### src/rtl/ball_kinematics_pkg.sv
// Shared definitions for the basketball projectile integrator.
// FSM encoding, termination codes and default fixed-point constants.
package ball_kinematics_pkg;

    typedef enum logic [1:0] {
        S_IDLE   = 2'd0,
        S_FLIGHT = 2'd1,
        S_DONE   = 2'd2
    } state_e;

    localparam logic [1:0] DONE_NONE    = 2'd0;
    localparam logic [1:0] DONE_OOB     = 2'd1;
    localparam logic [1:0] DONE_SETTLED = 2'd2;
    localparam logic [1:0] DONE_MAX     = 2'd3;

    // Shared with the shot controller so both agree on the number format.
    localparam int DEF_FRAC_BITS = 8;
    localparam int DEF_GRAVITY   = 64;

endpackage

### src/rtl/ball_kinematics_fx_sat_add.sv
// Signed saturating adder.
// Clamps to the most positive / most negative W-bit value on overflow.
module fx_sat_add #(
    parameter int W = 16
) (
    input  logic signed [W-1:0] a,
    input  logic signed [W-1:0] b,
    output logic signed [W-1:0] sum
);

    logic signed [W:0] full;

    // Add one bit wider, then clamp when the top two bits disagree.
    always_comb begin
        full = {a[W-1], a} + {b[W-1], b};
        sum  = full[W-1:0];
        if (full[W] != full[W-1]) begin
            sum = full[W] ? {1'b1, {(W-1){1'b0}}} : {1'b0, {(W-1){1'b1}}};
        end
    end

endmodule

### src/rtl/ball_kinematics.sv
// Fixed-point projectile integrator for the shot path.
// Semi-implicit Euler per frame tick with floor bounces and side walls.
module ball_kinematics
    import ball_kinematics_pkg::*;
#(
    parameter int FRAC_BITS    = DEF_FRAC_BITS,
    parameter int X_INT_W      = 10,
    parameter int Y_INT_W      = 10,
    parameter int VEL_W        = 16,
    parameter int GRAVITY      = DEF_GRAVITY,
    parameter int SCREEN_W     = 640,
    parameter int FLOOR_Y      = 440,
    parameter int BOUNCE_SHIFT = 1,
    parameter int MAX_BOUNCES  = 3,
    parameter int VMIN         = 128
) (
    input  logic               clk,
    input  logic               rst_n,
    input  logic               frame_tick,
    input  logic               launch,
    input  logic [X_INT_W-1:0] x0,
    input  logic [Y_INT_W-1:0] y0,
    input  logic [VEL_W-1:0]   vx0,
    input  logic [VEL_W-1:0]   vy0,
    output logic               ready,
    output logic               busy,
    output logic [X_INT_W-1:0] pixel_x,
    output logic [Y_INT_W-1:0] pixel_y,
    output logic               done,
    output logic [1:0]         done_code,
    output logic [1:0]         bounce_cnt
);

    localparam int XW = X_INT_W + 2 + FRAC_BITS;
    localparam int YW = Y_INT_W + 2 + FRAC_BITS;

    localparam logic signed [XW-1:0]    X_LIM   = XW'(SCREEN_W << FRAC_BITS);
    localparam logic signed [XW-1:0]    X_CLAMP = XW'((SCREEN_W - 1) << FRAC_BITS);
    localparam logic signed [YW-1:0]    Y_FLOOR = YW'(FLOOR_Y << FRAC_BITS);
    localparam logic signed [VEL_W-1:0] GRAV    = VEL_W'(GRAVITY);
    localparam logic signed [VEL_W-1:0] V_MIN   = VEL_W'(VMIN);
    localparam logic [1:0]              MAXB    = 2'(MAX_BOUNCES);

    state_e state_q, state_d;
    logic signed [XW-1:0]    x_q, x_d;
    logic signed [YW-1:0]    y_q, y_d;
    logic signed [VEL_W-1:0] vx_q, vx_d;
    logic signed [VEL_W-1:0] vy_q, vy_d;
    logic [1:0]              code_q, code_d;
    logic [1:0]              bcnt_q, bcnt_d;

    logic signed [VEL_W-1:0] vy_n;
    logic signed [VEL_W-1:0] vy_half;
    logic signed [XW-1:0]    vx_ext, x_n;
    logic signed [YW-1:0]    vy_ext, y_n;
    logic [1:0]              bcnt_inc;

    assign vx_ext = {{(XW-VEL_W){vx_q[VEL_W-1]}}, vx_q};
    assign vy_ext = {{(YW-VEL_W){vy_n[VEL_W-1]}}, vy_n};

    fx_sat_add #(.W(VEL_W)) u_vy_add (.a(vy_q), .b(GRAV),   .sum(vy_n));
    fx_sat_add #(.W(XW))    u_x_add  (.a(x_q),  .b(vx_ext), .sum(x_n));
    fx_sat_add #(.W(YW))    u_y_add  (.a(y_q),  .b(vy_ext), .sum(y_n));

    assign vy_half  = vy_n >>> BOUNCE_SHIFT;
    assign bcnt_inc = (bcnt_q == 2'd3) ? 2'd3 : bcnt_q + 2'd1;

    // Next-state: launch capture, per-tick integration, floor and wall handling.
    always_comb begin
        state_d = state_q;
        x_d     = x_q;
        y_d     = y_q;
        vx_d    = vx_q;
        vy_d    = vy_q;
        code_d  = code_q;
        bcnt_d  = bcnt_q;
        unique case (state_q)
            S_IDLE: begin
                if (launch) begin
                    x_d     = {2'b00, x0, {FRAC_BITS{1'b0}}};
                    y_d     = {2'b00, y0, {FRAC_BITS{1'b0}}};
                    vx_d    = vx0;
                    vy_d    = vy0;
                    bcnt_d  = 2'd0;
                    code_d  = DONE_NONE;
                    state_d = S_FLIGHT;
                end
            end
            S_FLIGHT: begin
                if (frame_tick) begin
                    vy_d = vy_n;
                    x_d  = x_n;
                    y_d  = y_n;
                    if (x_n[XW-1]) begin
                        x_d    = '0;
                        code_d = DONE_OOB;
                    end else if (x_n >= X_LIM) begin
                        x_d    = X_CLAMP;
                        code_d = DONE_OOB;
                    end else if (y_n >= Y_FLOOR && !vy_n[VEL_W-1] && vy_n != '0) begin
                        y_d    = Y_FLOOR;
                        vy_d   = -vy_half;
                        bcnt_d = bcnt_inc;
                        if (bcnt_inc == MAXB) begin
                            code_d = DONE_MAX;
                        end else if (vy_half < V_MIN) begin
                            code_d = DONE_SETTLED;
                        end
                    end
                    if (code_d != DONE_NONE) begin
                        state_d = S_DONE;
                    end
                end
            end
            S_DONE: begin
                state_d = S_IDLE;
            end
            default: begin
                state_d = S_IDLE;
            end
        endcase
    end

    // State and kinematic registers with synchronous active-low reset.
    always_ff @(posedge clk) begin
        if (!rst_n) begin
            state_q <= S_IDLE;
            x_q     <= '0;
            y_q     <= '0;
            vx_q    <= '0;
            vy_q    <= '0;
            code_q  <= DONE_NONE;
            bcnt_q  <= 2'd0;
        end else begin
            state_q <= state_d;
            x_q     <= x_d;
            y_q     <= y_d;
            vx_q    <= vx_d;
            vy_q    <= vy_d;
            code_q  <= code_d;
            bcnt_q  <= bcnt_d;
        end
    end

    assign ready      = (state_q == S_IDLE);
    assign busy       = (state_q == S_FLIGHT);
    assign done       = (state_q == S_DONE);
    assign done_code  = code_q;
    assign bounce_cnt = bcnt_q;
    assign pixel_x    = x_q[FRAC_BITS +: X_INT_W];
    assign pixel_y    = y_q[YW-1] ? '0 : y_q[FRAC_BITS +: Y_INT_W];

endmodule

### config.mk
export PLATFORM = asap7
export DESIGN_NAME = ball_kinematics
export DESIGN_NICKNAME = d
export VERILOG_FILES = /design/src/rtl/ball_kinematics_pkg.sv /design/src/rtl/ball_kinematics_fx_sat_add.sv /design/src/rtl/ball_kinematics.sv
export SDC_FILE = /design/constraint.sdc
export NUM_CORES = 1
export LEC_CHECK = 0
export ABC_AREA = 1
export ABC_CLOCK_PERIOD_IN_PS = 1010
export BUFFER_PORTS_ARGS = -buffer_cell BUFx4_ASAP7_75t_R
export CELL_PAD_IN_SITES_DETAIL_PLACEMENT = 1
export CELL_PAD_IN_SITES_GLOBAL_PLACEMENT = 1
export CORE_UTILIZATION = 51
export CORNER = TC
export DETAILED_ROUTE_END_ITERATION = 6
export PLACE_DENSITY_LB_ADDON = 0.1
export RECOVER_POWER = 100
export SYNTH_ARGS = -nofsm -noshare
export SYNTH_HDL_FRONTEND = slang
export SYNTH_SLANG_ARGS = --single-unit
### constraint.sdc
# times in ps, capacitances in fF
create_clock -name clk -period 1010 [get_ports clk]
set_input_delay 50.5 -clock clk [delete_from_list [all_inputs] [get_ports clk]]
set_output_delay 50.5 -clock clk [all_outputs]
set_load 5 [all_outputs]
; Yosys cells after proc, flatten, opt, wreduce, memory -nomap -nowiden
; Cells that the tools add are included.
[word_totals]
mem_bits_rw = 0
latchBits = 0
rom_bits = 0
regBits = 78
elab_cells = 83
memories = 0
out_inout_bits = 27
[classes]
shift = 0
reduce_logical = 11
bitwise = 0
multipliers = 0
add_sub_neg = 5
n_eq_ne = 13
n_div = 0
order_cmp = 3
mux = 44
[op_table]
columns = cell, count
row1 = $mux 20, 11
row2 = $mux 16, 7
row3 = $pmux 20 s2, 2
row4 = $add 20x16->21, 2
row5 = $mux 19, 2
row6 = $mux 2, 17
row7 = $pmux 16 s2, 1
row8 = $ge 20x18->1 const B, 1
row9 = $ge 20x19->1 const B, 1
row10 = $add 16x8->17 const B, 1
row11 = $neg 15->16, 1
row12 = $reduce_bool 16->1, 1
row13 = $lt 15x9->1 const B, 1
row14 = $pmux 2 s2, 3
row15 = $mux 10, 1
row16 = $ne 2x2->1 const B, 4
row17 = $eq 2x2->1 const B, 3
row18 = $reduce_and 3->1, 2
row19 = $reduce_and 6->1, 1
row20 = $ne 2x1->1 const B, 2
row21 = $reduce_bool 2->1, 2
row22 = $ne 1x1->1, 3
row23 = $add 2x1->2 const B, 1
row24 = $eq 2x1->1 const B, 1
row25 = other kinds (4), 5

; Depth between registers and ports, before layout
; Gate-level depths: netlist of run 1.
[depth]
depth_word = 18
depth_mapped = 26
ltp_nobuf = 25

; Modules after synthesis
; A second synthesis of run 1 with hierarchy kept.
[unflattened]
cells_unflattened = 1166
area_unflattened_um2 = 125.257
[modules_own_cells]
columns = module, cells_each, area_each_um2, instances, seq_area_each_um2
row1 = ball_kinematics, 575, 65.566, 1, 22.162
row2 = fx_sat_add (u_x_add), 230, 23.663, 1, 0.000
row3 = fx_sat_add (u_y_add), 207, 20.339, 1, 0.000
row4 = fx_sat_add (u_vy_add), 154, 15.688, 1, 0.000

; Least setup slack after synthesis of run 1
; OpenSTA, ideal clock, no wires.
[synth_path]
kind = register to register
from = register vy_q[6]
to = register y_q[11]
required_ps = 989.0
n_path_buf = 3
arrival_time_ps = 609.0
stages_incl_launch_ff = 25
setup_slack_ps = 380.0
cell_sequence = DFFHQNx1 -> NOR2x2 -> NAND3x2 -> BUFx12f -> OAI21x1 -> NAND2x1 -> INVx1 -> FAx1 -> AOI21x1 -> OAI21x1 -> NOR3x1 -> NOR2x1 -> NOR2x1 -> NOR2x2 -> NOR2x1 -> BUFx6f -> OAI21x1 -> OAI21x1 -> NOR2x1 -> OAI21x1 -> NOR2x2 -> INVx6 -> BUFx6f -> AO32x1 -> AOI21x1
[synth_via]
elab_chain_cells = 14
elab_cells_between_ends = 18
classes_between = 2 x add/sub / 1 x order compare / 2 x eq/ne / 9 x mux / 4 x reduce/logical
[synth_rtl]
columns = element, line_no
row1 = start: declaration, ball_kinematics.sv:48  ; logic signed [VEL_W-1:0] vy_q, vy_d;
row2 = start signal: assignment, ball_kinematics.sv:139  ; vy_q <= vy_d;
row3 = $add 16x8->17 *, ball_kinematics_fx_sat_add.sv:15  ; full = {a[W-1], a} + {b[W-1], b};
row4 = $mux 16 or $ne 1x1->1 (tied branches), "ball_kinematics_fx_sat_add.sv:18, ball_kinematics_fx_sat_add.sv:17"
row5 = $mux 16 *, ball_kinematics_fx_sat_add.sv:17  ; if (full[W] != full[W-1]) begin
row6 = $add 20x16->21, ball_kinematics_fx_sat_add.sv:15
row7 = $mux 20 or $ne 1x1->1 (tied branches), "ball_kinematics_fx_sat_add.sv:18, ball_kinematics_fx_sat_add.sv:17"
row8 = $mux 20, ball_kinematics_fx_sat_add.sv:17
row9 = $ge 20x18->1, ball_kinematics.sv:100  ; end else if (y_n >= Y_FLOOR && !vy_n[VEL_W-1] && vy_n != '0) begin
row10 = $logic_and 1x1->1 (2 in a row), ball_kinematics.sv:100
row11 = $mux 20, ball_kinematics.sv:100
row12 = $mux 20, ball_kinematics.sv:97  ; end else if (x_n >= X_LIM) begin
row13 = $mux 20 *, ball_kinematics.sv:94  ; if (x_n[XW-1]) begin
row14 = $mux 20 *, ball_kinematics.sv:90  ; if (frame_tick) begin
row15 = $pmux 20 s2 *, ball_kinematics.sv:77  ; unique case (state_q)
row16 = end signal: assignment, ball_kinematics.sv:137  ; y_q <= y_d;
row17 = end: declaration, ball_kinematics.sv:46  ; logic signed [YW-1:0] y_q, y_d;
; Every way passes the cells marked *; elsewhere a longest branch is shown, timed or not. The select of a mux whose other input is x is not followed.
; A chain may end at the register's enable or synchronous reset.

; Final worst setup path of run 1
[layout_path]
from = register vy_q[6]
to = register y_q[3]
; Same word-level chain as after synthesis.

==> flow_summary_export.csv, run 1 <==
group,metric,value,unit
setup_path,r2r_start,"vy_q[6]",
drt,drt_pass1_iterations,4,
timing,slew_headroom,31.3,%
job,max-cap-violations,0,
setup_path,required,1064,ps
drt,viasPerCell,7.41,
yosys,yosys_warnings,1,
worst_hold_path,min_path_type,"in -> reg",
cts,clk_pin_slew,32,ps
floorplanning,die-area,277,µm²
cts,cts_htree_levels,3,
timing,period_share,85.9,%
drt,wl_per_cell,2.32,µm
power_and_ir_drop,ir_worst_vdd,0.897,mV
setup_path,path_max_fanout,17,
setup_path,worst-path-buf-inv,4,
layout,drive_above_1_share,33.1,%
drt,vias,8322,
timing,maxSlewViolCount,0,
floorplanning,start_util,52.4,%
power_and_ir_drop,power_leakage,104,nW
cts,cts_root_buffer,"BUFx4",
cts,clk_path_buf_depth,2,
cts,cts_hold_buf,0,
drt,drtAntennaViolNets,0,
placement,dpl.hpwl,2030,µm
drt,routed_wl,2610,µm
yosys,synth-seq-area-share,20.3,%
yosys,synthTopCellsByArea,"DFFHQNx1 20%, OA21x2 9.1%, XOR2x2 8.5%",
cts,cts_num_sinks,76,
timing,finalWorstSetupSlack,143,ps
floorplanning,die_x,16.6,µm
power_and_ir_drop,power_density,3290,nW/µm²
drt,routed-wl-m4,203,µm
cts,clock_latency,69,ps
floorplanning,io_pins,83,
yosys,yosysTopAreaCell,"DFFHQNx1",
placement,io_buffer_count,82,
floorplanning,rows,53,
yosys,yosysUniqueCellTypes,38,
drt,wl_m3,1230,µm
yosys,ys_seq_elements,76,
drt,drtIter0Drc,112,
setup_path,cp-endpoint,"y_q[3]",
grt,grt_max_degree,59,
grt,grt_pass1_vias,7779,
floorplanning,core,209,µm²
setup_path,cp-startpoint,"vy_q[6]",
drt,top_layer_used,"M6",
setup_path,slowest_delay,109,ps
cts,cts_made_buffers,9,
drt,wl_m2,1110,µm
setup_path,worstReg2RegEnd,"y_q[3]",
outcome,outcome,"finished, final reports clean",
timing,fin_skew,6.80,ps
setup_path,cp.arrival,922,ps
layout,diodes,0,
drt,drc,0,
setup_path,crit_path_end_kind,"flip-flop",
timing,max_slew.worst_pin.slew,220,ps
grt,grt_usage,11.4,%
grt,grt_pass1_wl,4050,µm
setup_path,critPathKind,"reg -> reg",
setup_path,reg2reg_depth,22,
layout,final_util,56.8,%
layout,nNetsFinal,1074,
yosys,syn_nets,1028,
cts,cts.repair.resized,0,
cts,cts_setup_buffers,0,
setup_path,cp-start-kind,"flip-flop",
grt,grt-ovfl-total,0,
timing,clock.fmax,1.15,GHz
setup_path,crit_chain,"NOR2x1 -> NAND3x1 -> NOR2x1 -> NOR2x1 -> INVx1 -> NAND2x1 -> NAND2x1 -> NOR2x1 -> NAND2x2 -> INVx1 -> AOI21x1 -> NAND2x1 -> NAND2x1 -> NAND2x1 -> AOI21x1 -> NOR2x1 -> INVx2 -> OAI21x1 -> NOR2x2 -> OA21x2 -> INVx1 -> OA211x2",
timing,final-hold-violation-count,0,
layout,area_delta_synth_final,8.47,%
setup_path,cp.depth,22,
placement,pre_cts_slack,252,ps
yosys,synthCells,966,
yosys,post_synth.cell_area_avg,0.113,µm²
timing,setup_violations,0,
setup_path,slowest_stage,"NAND3x1",
floorplanning,die_y,16.6,µm
setup_path,r2r_slack,143,ps
cts,cts_tree,"done",
placement,place_congestion,0.592,
yosys,syn_area,109,µm²
timing,fin_crit,867,ps
yosys,yosysTopAreaCellShare,20.3,%
timing,rsz0062_at_grt,"no",
timing,setup-tns-final,0,ps
setup_path,critical-path-top-delay-family,"simple AND/OR/NAND/NOR gates",
[power by group]
part           internal (mW)  total, mW  switching, mW
Combinational         0.0894      0.209          0.119
Clock                 0.0299     0.0678         0.0378
Sequential             0.102      0.114         0.0114
Total                  0.222      0.390          0.168
[worst register-to-register path, stage by stage (launching register included)]
cell	delay [ps]
DFFHQNx1	65
NOR2x1	40
NAND3x1	110
NOR2x1	63
NOR2x1	65
INVx1	47
NAND2x1	24
NAND2x1	15
NOR2x1	21
NAND2x2	16
INVx1	18
AOI21x1	14
NAND2x1	34
NAND2x1	45
NAND2x1	34
AOI21x1	22
NOR2x1	23
INVx2	11
OAI21x1	26
NOR2x2	48
OA21x2	50
INVx1	29
OA211x2	37
[sequential cells by signal, summed over array words and instances (netlist names)]
| register | count |
|---|---|
| done_code | 2 |
| vx_q | 16 |
| bounce_cnt | 2 |
| vy_q | 16 |
| state_q | 2 |
| y_q | 20 |
| x_q | 18 |
[cells by family after synthesis]
| family | count (synthesis) | share of synthesized area [%] |
|---|---|---|
| flip-flops | 76 | 20.3 |
| XOR/XNOR | 69 | 10.1 |
| AO/OA/AOI/OAI | 365 | 35.7 |
| adder cells (fa/ha/maj) | 7 | 1.24 |
| buffers and inverters | 189 | 9.62 |
| AND/OR/NAND/NOR | 260 | 23.0 |
[metrics by stage]
step / instances / power [mW] / hold slack [ps] / cell area, µm²
3_3_place_gp: 1107 / 0.325 / 65.2 / 117
3_5_place_dp: 1107 / 0.326 / 66.5 / 117
5_1_grt: 1123 / 0.404 / 2.30 / 119
2_1_floorplan: 966 / 0.299 / 58.8 / 109
4_1_cts: 1123 / 0.392 / 6.52 / 119
6_report: 1123 / 0.390 / 6.78 / 119
[layer usage]
metal  up-vias  track usage, %
M7           -               0
M6           0               0
M5           2            2.70
M4          60            1.88
M3         425            22.3
M2        4587            28.8
M1        3248               -
[worst min-delay path by stage]
stage | depth (start not counted) | endpoint | start
6_report | 2 | vx_q[9] | vx0[9]
4_1_cts | 2 | vx_q[2] | vx0[2]
5_1_grt | 2 | vx_q[9] | vx0[9]
3_5_place_dp | 1 | bounce_cnt[1] | bounce_cnt[1]
2_1_floorplan | 2 | y_q[15] | y0[7]
3_3_place_gp | 1 | bounce_cnt[1] | bounce_cnt[1]
[cells in the final DEF (no fill, tap or decap), drive strengths merged]
master / n
AND2: 37
AND3: 18
AND5: 1
AO21: 87
AO22: 1
AO32: 9
AOI21: 77
AOI211: 2
AOI22: 1
BUF: 96
CKINVDC: 1
DFFHQN: 76
FA: 6
INV: 143
MAJ: 1
NAND2: 76
NAND3: 11
NOR2: 102
NOR3: 7
OA21: 98
OA211: 9
OA22: 2
OAI21: 73
OAI22: 6
OR3: 5
OR4: 3
XNOR2: 10
XOR2: 59
[synth_stat cells (all sizes together)]
cell    number
AND2        37
AND3        18
AND5         1
AO21        87
AO22         1
AO32         9
AOI21       77
AOI211       2
AOI22        1
BUF         50
DFFHQN      76
FA           6
INV        139
MAJ          1
NAND2       76
NAND3       11
NOR2       102
NOR3         7
OA21        98
OA211        9
OA22         2
OAI21       73
OAI22        6
OR3          5
OR4          3
XNOR2       10
XOR2        59
[area by class of cell]
cell class	instances	area, µm²
Clock inverter	5	0.714
Clock buffer	11	1.43
Fill cell	1645	90.1
Multi-Input combinational cell	701	76.3
Timing Repair Buffer	85	8.63
Sequential cell	76	22.2
Tap cell	106	3.09
Inverter	139	6.27
(Power assumes the default switching activity.)
==> run 2: changes to the inputs <==
ABC_CLOCK_PERIOD_IN_PS = default   (was 1010)
CORE_UTILIZATION = 47   (was 51)
clock period = 817 ps   (was 1010 ps; I/O delays follow)
==> flow_summary_export.csv, run 2 (same netlist as run 1, synthesis figures left out) <==
group,metric,value,unit
outcome,outcome,"finished, final reports clean",
floorplanning,die_x,17.3,µm
cts,cts_num_sinks,76,
layout,area_delta_synth_final,10.9,%
floorplanning,io_pins,83,
setup_path,slowest_delay,93,ps
cts,clk_path_buf_depth,2,
setup_path,path_max_fanout,17,
cts,cts_tree,"done",
placement,place_congestion,0.613,
drt,drc,0,
setup_path,worstReg2RegEnd,"y_q[13]",
floorplanning,die-area,298,µm²
layout,multi_input_area,76.6,µm²
job,max-cap-violations,0,
worst_hold_path,holdPathStages,3,
cts,clock_latency,69,ps
timing,slew_headroom,30.7,%
timing,fin_skew,7.23,ps
placement,io_buffer_count,82,
worst_hold_path,hold_start,"vy0[11]",
timing,clock.fmax,1.28,GHz
layout,drive_above_1_share,35.2,%
power_and_ir_drop,swShare,45.1,%
drt,viasPerCell,7.29,
cts,clk_pin_slew,31,ps
drt,drtIter0Drc,106,
power_and_ir_drop,p_seq_share,29.0,%
power_and_ir_drop,power.share.clock,16.9,%
worst_hold_path,min_path_type,"in -> reg",
cts,cts_setup_buffers,0,
drt,drtAntennaViolNets,0,
power_and_ir_drop,comb_power_share,54.1,%
power_and_ir_drop,p_int,0.266,mW
floorplanning,core,229,µm²
setup_path,r2r_slack,36,ps
timing,setup_violations,0,
power_and_ir_drop,power_density,4000,nW/µm²
power_and_ir_drop,ir_worst_vdd,1.40,mV
cts,cts_made_buffers,9,
setup_path,cp-start-kind,"flip-flop",
timing,final-hold-violation-count,0,
setup_path,required,869,ps
grt,grt_pass1_vias,7913,
layout,regMostFlops,"y_q",
layout,regArea,22.2,µm²
cts,cts_root_buffer,"BUFx4",
timing,fin_crit,781,ps
floorplanning,rows,56,
setup_path,crit_top_cell,"NOR2x1",
timing,whs,4.34,ps
timing,setup-tns-final,0,ps
grt,grt_usage,11.2,%
grt,grt_pass1_wl,4250,µm
setup_path,crit_chain,"INVx3 -> NAND3x1 -> OAI21x1 -> NAND2x1 -> INVx1 -> FAx1 -> AOI21x1 -> OAI21x1 -> NOR3x1 -> NOR2x1 -> NOR2x1 -> NOR2x2 -> NOR2x1 -> OAI21x1 -> NOR2x1 -> INVx2 -> OAI21x1 -> NOR2x2 -> NOR2x1 -> AO21x1 -> AOI21x1",
setup_path,cp.arrival,833,ps
layout,diodes,0,
timing,maxSlewViolCount,0,
layout,largest_registers,"y_q x20, x_q x18",
cts,cts_htree_levels,3,
layout,largest_reg_flops,20,
drt,drt_pass1_iterations,4,
grt,grt-ovfl-total,0,
setup_path,slowest_stage,"DFFHQNx1",
layout,fill_cells,1740,
layout,final_cell_mix,"130 x INVx1, 98 x OA21x2, 92 x NOR2x1",
grt,grt_max_degree,58,
timing,rsz0062_at_grt,"no",
layout,final_common_cell,"INVx1",
setup_path,r2r_start,"vy_q[11]",
timing,max_slew.worst_pin.slew,222,ps
floorplanning,die_y,17.3,µm
floorplanning,start_util,47.6,%
setup_path,critPathKind,"reg -> reg",
power_and_ir_drop,power_leakage,106,nW
timing,period_share,95.6,%
drt,wl_per_cell,2.38,µm
worst_hold_path,whs_endpoint,"vy_q[11]",
placement,dpl.hpwl,2090,µm
setup_path,reg2reg_depth,21,
layout,nNetsFinal,1099,
drt,routed_wl,2750,µm
layout,final_util,52.8,%
setup_path,crit_path_end_kind,"flip-flop",
power_and_ir_drop,switchingPower,0.219,mW
drt,vias,8412,
run 2: cell count changes in the layout (fill, tap and decap cells not counted), moves of 2 or more:
cell	delta
BUFx2	+22
NOR2x2	+2
INVx6	+2
BUFx3	+2
NOR2x1	-2
INVx3	-2
run 2: routing by layer:
metal	global-route usage, %	vias up	wire [µm]
M4	2.37	54	189
M2	27.7	4700	1200
M7	0	-	0
M6	0	0	0
M1	-	3294	-
M5	1.88	0	50
M3	22.5	364	1310
run 2: layout make-up:
cell class / count / area share (%)
Inverter: 139 / 5.18
Timing Repair Buffer: 110 / 8.65
Sequential cell: 76 / 18.3
Clock buffer: 9 / 0.758
Multi-Input combinational cell: 701 / 63.2
Clock inverter: 7 / 1.25
Tap cell: 112 / 2.69
run 2: worst max-delay path: cells and delay by family (launching register included):
family / cells / cell delay, ps
adder cells (fa/ha/maj): 1 / 33
AND/OR/NAND/NOR: 10 / 377
flip-flops: 1 / 93
buffers and inverters: 3 / 55
AO/OA/AOI/OAI: 7 / 189
run 2: worst max path at each step:
stage	start	end	slack [ps]	depth (start not counted)
floorplan	vy_q[6]	y_q[11]	187	24
CTS	vy_q[11]	vy_q[14]	56	22
global route	vy_q[11]	y_q[13]	13	21
global placement	vy_q[11]	vy_q[14]	78	22
finish	vy_q[11]	y_q[13]	36	21
detailed placement	vy_q[11]	vy_q[14]	62	20
run 2: what timing repair did:
| item | CTS | global route |
|---|---|---|
| hold buffers | 20 | 2 |
| resized for setup | 0 | 0 |
| endpoints found under the hold margin | 20 | 2 |
run 2: power by group through the flow:
stage | Clock (mW) | Combinational (mW) | Sequential, mW
final | 0.0817 | 0.263 | 0.141
after global routing | 0.0861 | 0.273 | 0.142
after CTS | 0.0829 | 0.263 | 0.141
after detailed placement | 0 | 0.260 | 0.145
after global placement | 0 | 0.259 | 0.145
after floorplan | 0 | 0.229 | 0.141
run 2: metrics by stage:
stage               total power [mW]  worst slack [ps]  cell area [µm²]  cells
detailed placement             0.406              62.2              117   1116
global placement               0.405              78.0              117   1116
floorplan                      0.370               187              109    966
global route                   0.501              13.4              121   1154
finish                         0.485              35.5              121   1154
CTS                            0.486              55.9              121   1152
==> run 3: changes to the inputs <==
BUFFER_PORTS_ARGS = default   (was -buffer_cell BUFx4_ASAP7_75t_R)
CORE_UTILIZATION = 50   (was 47)
DONT_BUFFER_PORTS = 1   (was default)
PLACE_DENSITY = 0.94   (was default)
PLACE_DENSITY_LB_ADDON = default   (was 0.1)
==> flow_summary_export.csv, run 3 (same netlist as run 1, synthesis figures left out) <==
group,metric,value,unit
timing,slew_headroom,38.6,%
timing,clock.fmax,1.28,GHz
cts,cts_made_buffers,9,
timing,rsz0062_at_grt,"no",
drt,vias,8637,
grt,grt_pass1_wl,4550,µm
floorplanning,io_pins,83,
power_and_ir_drop,power_density,4190,nW/µm²
layout,final_common_cell,"INVx1",
drt,routed_wl,2980,µm
cts,cts_hold_buf,75,
layout,final_cell_mix,"130 x INVx1, 98 x OA21x2, 92 x NOR2x1",
timing,fin_skew,8.28,ps
placement,place_congestion,0.592,
timing,final-hold-violation-count,0,
floorplanning,die_y,16.8,µm
cts,clock_latency,71,ps
setup_path,cp.arrival,831,ps
grt,grt_max_degree,58,
cts,cts_htree_levels,3,
setup_path,path_max_fanout,18,
cts,cts_num_sinks,76,
job,max-cap-violations,0,
worst_hold_path,min_path_type,"in -> reg",
cts,clk_pin_slew,35,ps
floorplanning,core,215,µm²
grt,grt_usage,12.8,%
cts,cts_tree,"done",
timing,maxSlewViolCount,0,
layout,diodes,0,
timing,max_slew.worst_pin.slew,196,ps
grt,grt-ovfl-total,0,
timing,setup-tns-final,0,ps
setup_path,r2r_slack,37,ps
timing,setup_violations,0,
cts,clk_path_buf_depth,2,
grt,grt_pass1_vias,8359,
drt,viasPerCell,7.70,
outcome,outcome,"finished, final reports clean",
layout,area_delta_synth_final,6.68,%
timing,whs,4.26,ps
layout,nNetsFinal,1070,
drt,drc,0,
drt,drtIter0Drc,130,
cts,cts.repair.resized,0,
power_and_ir_drop,ir_worst_vdd,1.57,mV
setup_path,critPathKind,"reg -> reg",
placement,dpl.hpwl,2030,µm
cts,cts_setup_buffers,0,
floorplanning,start_util,50.9,%
setup_path,crit_path_end_kind,"flip-flop",
setup_path,cp-start-kind,"flip-flop",
placement,placed_area,109,µm²
floorplanning,die_x,16.8,µm
drt,drtAntennaViolNets,0,
timing,period_share,95.4,%
cts,cts_root_buffer,"BUFx4",
layout,fill_cells,1550,
timing,fin_crit,780,ps
layout,largest_reg_flops,20,
drt,wl_per_cell,2.65,µm
layout,regMostFlops,"y_q",
floorplanning,rows,54,
floorplanning,die-area,282,µm²
layout,largest_registers,"y_q x20, x_q x18",
drt,drt_pass1_iterations,4,
setup_path,required,869,ps
layout,stdcell_area,117,µm²
power_and_ir_drop,power_leakage,98.8,nW
layout,drive_above_1_share,33.4,%
placement,io_buffer_count,0,
run 3: worst paths after layout:
check,endpoint,depth (start not counted),start
max,vy_q[15],21,vy_q[11]
min reg2reg,bounce_cnt[1],1,bounce_cnt[1]
max reg2reg,vy_q[15],21,vy_q[11]
min,vx_q[8],3,vx0[8]
run 3: critical path: stages (launching register included):
cell,delay (ps)
DFFHQNx1,91
INVx3,26
NAND3x1,71
OAI21x1,54
FAx1,52
AOI21x1,25
OAI21x1,27
NOR3x1,36
NOR2x1,25
NOR2x1,20
NOR2x2,21
NOR2x1,55
OAI21x1,36
NOR2x1,24
INVx2,12
OAI21x1,20
NOR2x2,49
INVx6,31
NOR2x1,23
OAI22x1,15
BUFx2,25
AOI21x1,11
run 3: through the flow:
step | setup slack (ps) | total power [mW] | util, % | cells
2_1_floorplan | 187 | 0.370 | - | 966
3_3_place_gp | 83.1 | 0.385 | 50.6 | 1029
3_5_place_dp | 67.6 | 0.389 | 50.6 | 1029
4_1_cts | 55.0 | 0.485 | 54.3 | 1120
5_1_grt | 10.7 | 0.502 | 54.3 | 1121
6_report | 37.3 | 0.489 | 54.3 | 1121
run 3: power by group:
group / leakage [nW] / internal (mW) / switching [mW] / total (mW)
registers: 17.1 / 0.126 / 0.0150 / 0.141
clock network: 2.72 / 0.0377 / 0.0519 / 0.0896
logic: 79.0 / 0.105 / 0.153 / 0.258
total: 98.8 / 0.269 / 0.220 / 0.489
run 3: final cells by class:
class / count / area [µm²] / share of cell area [%]
multi-input combinational: 701 / 76.6 / 65.7
tap: 108 / 3.15 / 2.70
timing repair buffer: 81 / 5.95 / 5.10
sequential: 76 / 22.2 / 19.0
clock buffer: 10 / 1.36 / 1.16
clock inverter: 6 / 1.14 / 0.975
inverter: 139 / 6.28 / 5.39
run 3: layer usage:
metal	up-vias	track usage [%]	wire length (µm)
M1	3237	-	-
M2	4776	27.8	1030
M3	535	27.9	1530
M4	89	3.16	323
M5	0	3.17	90
M6	0	0	0
M7	-	0	0
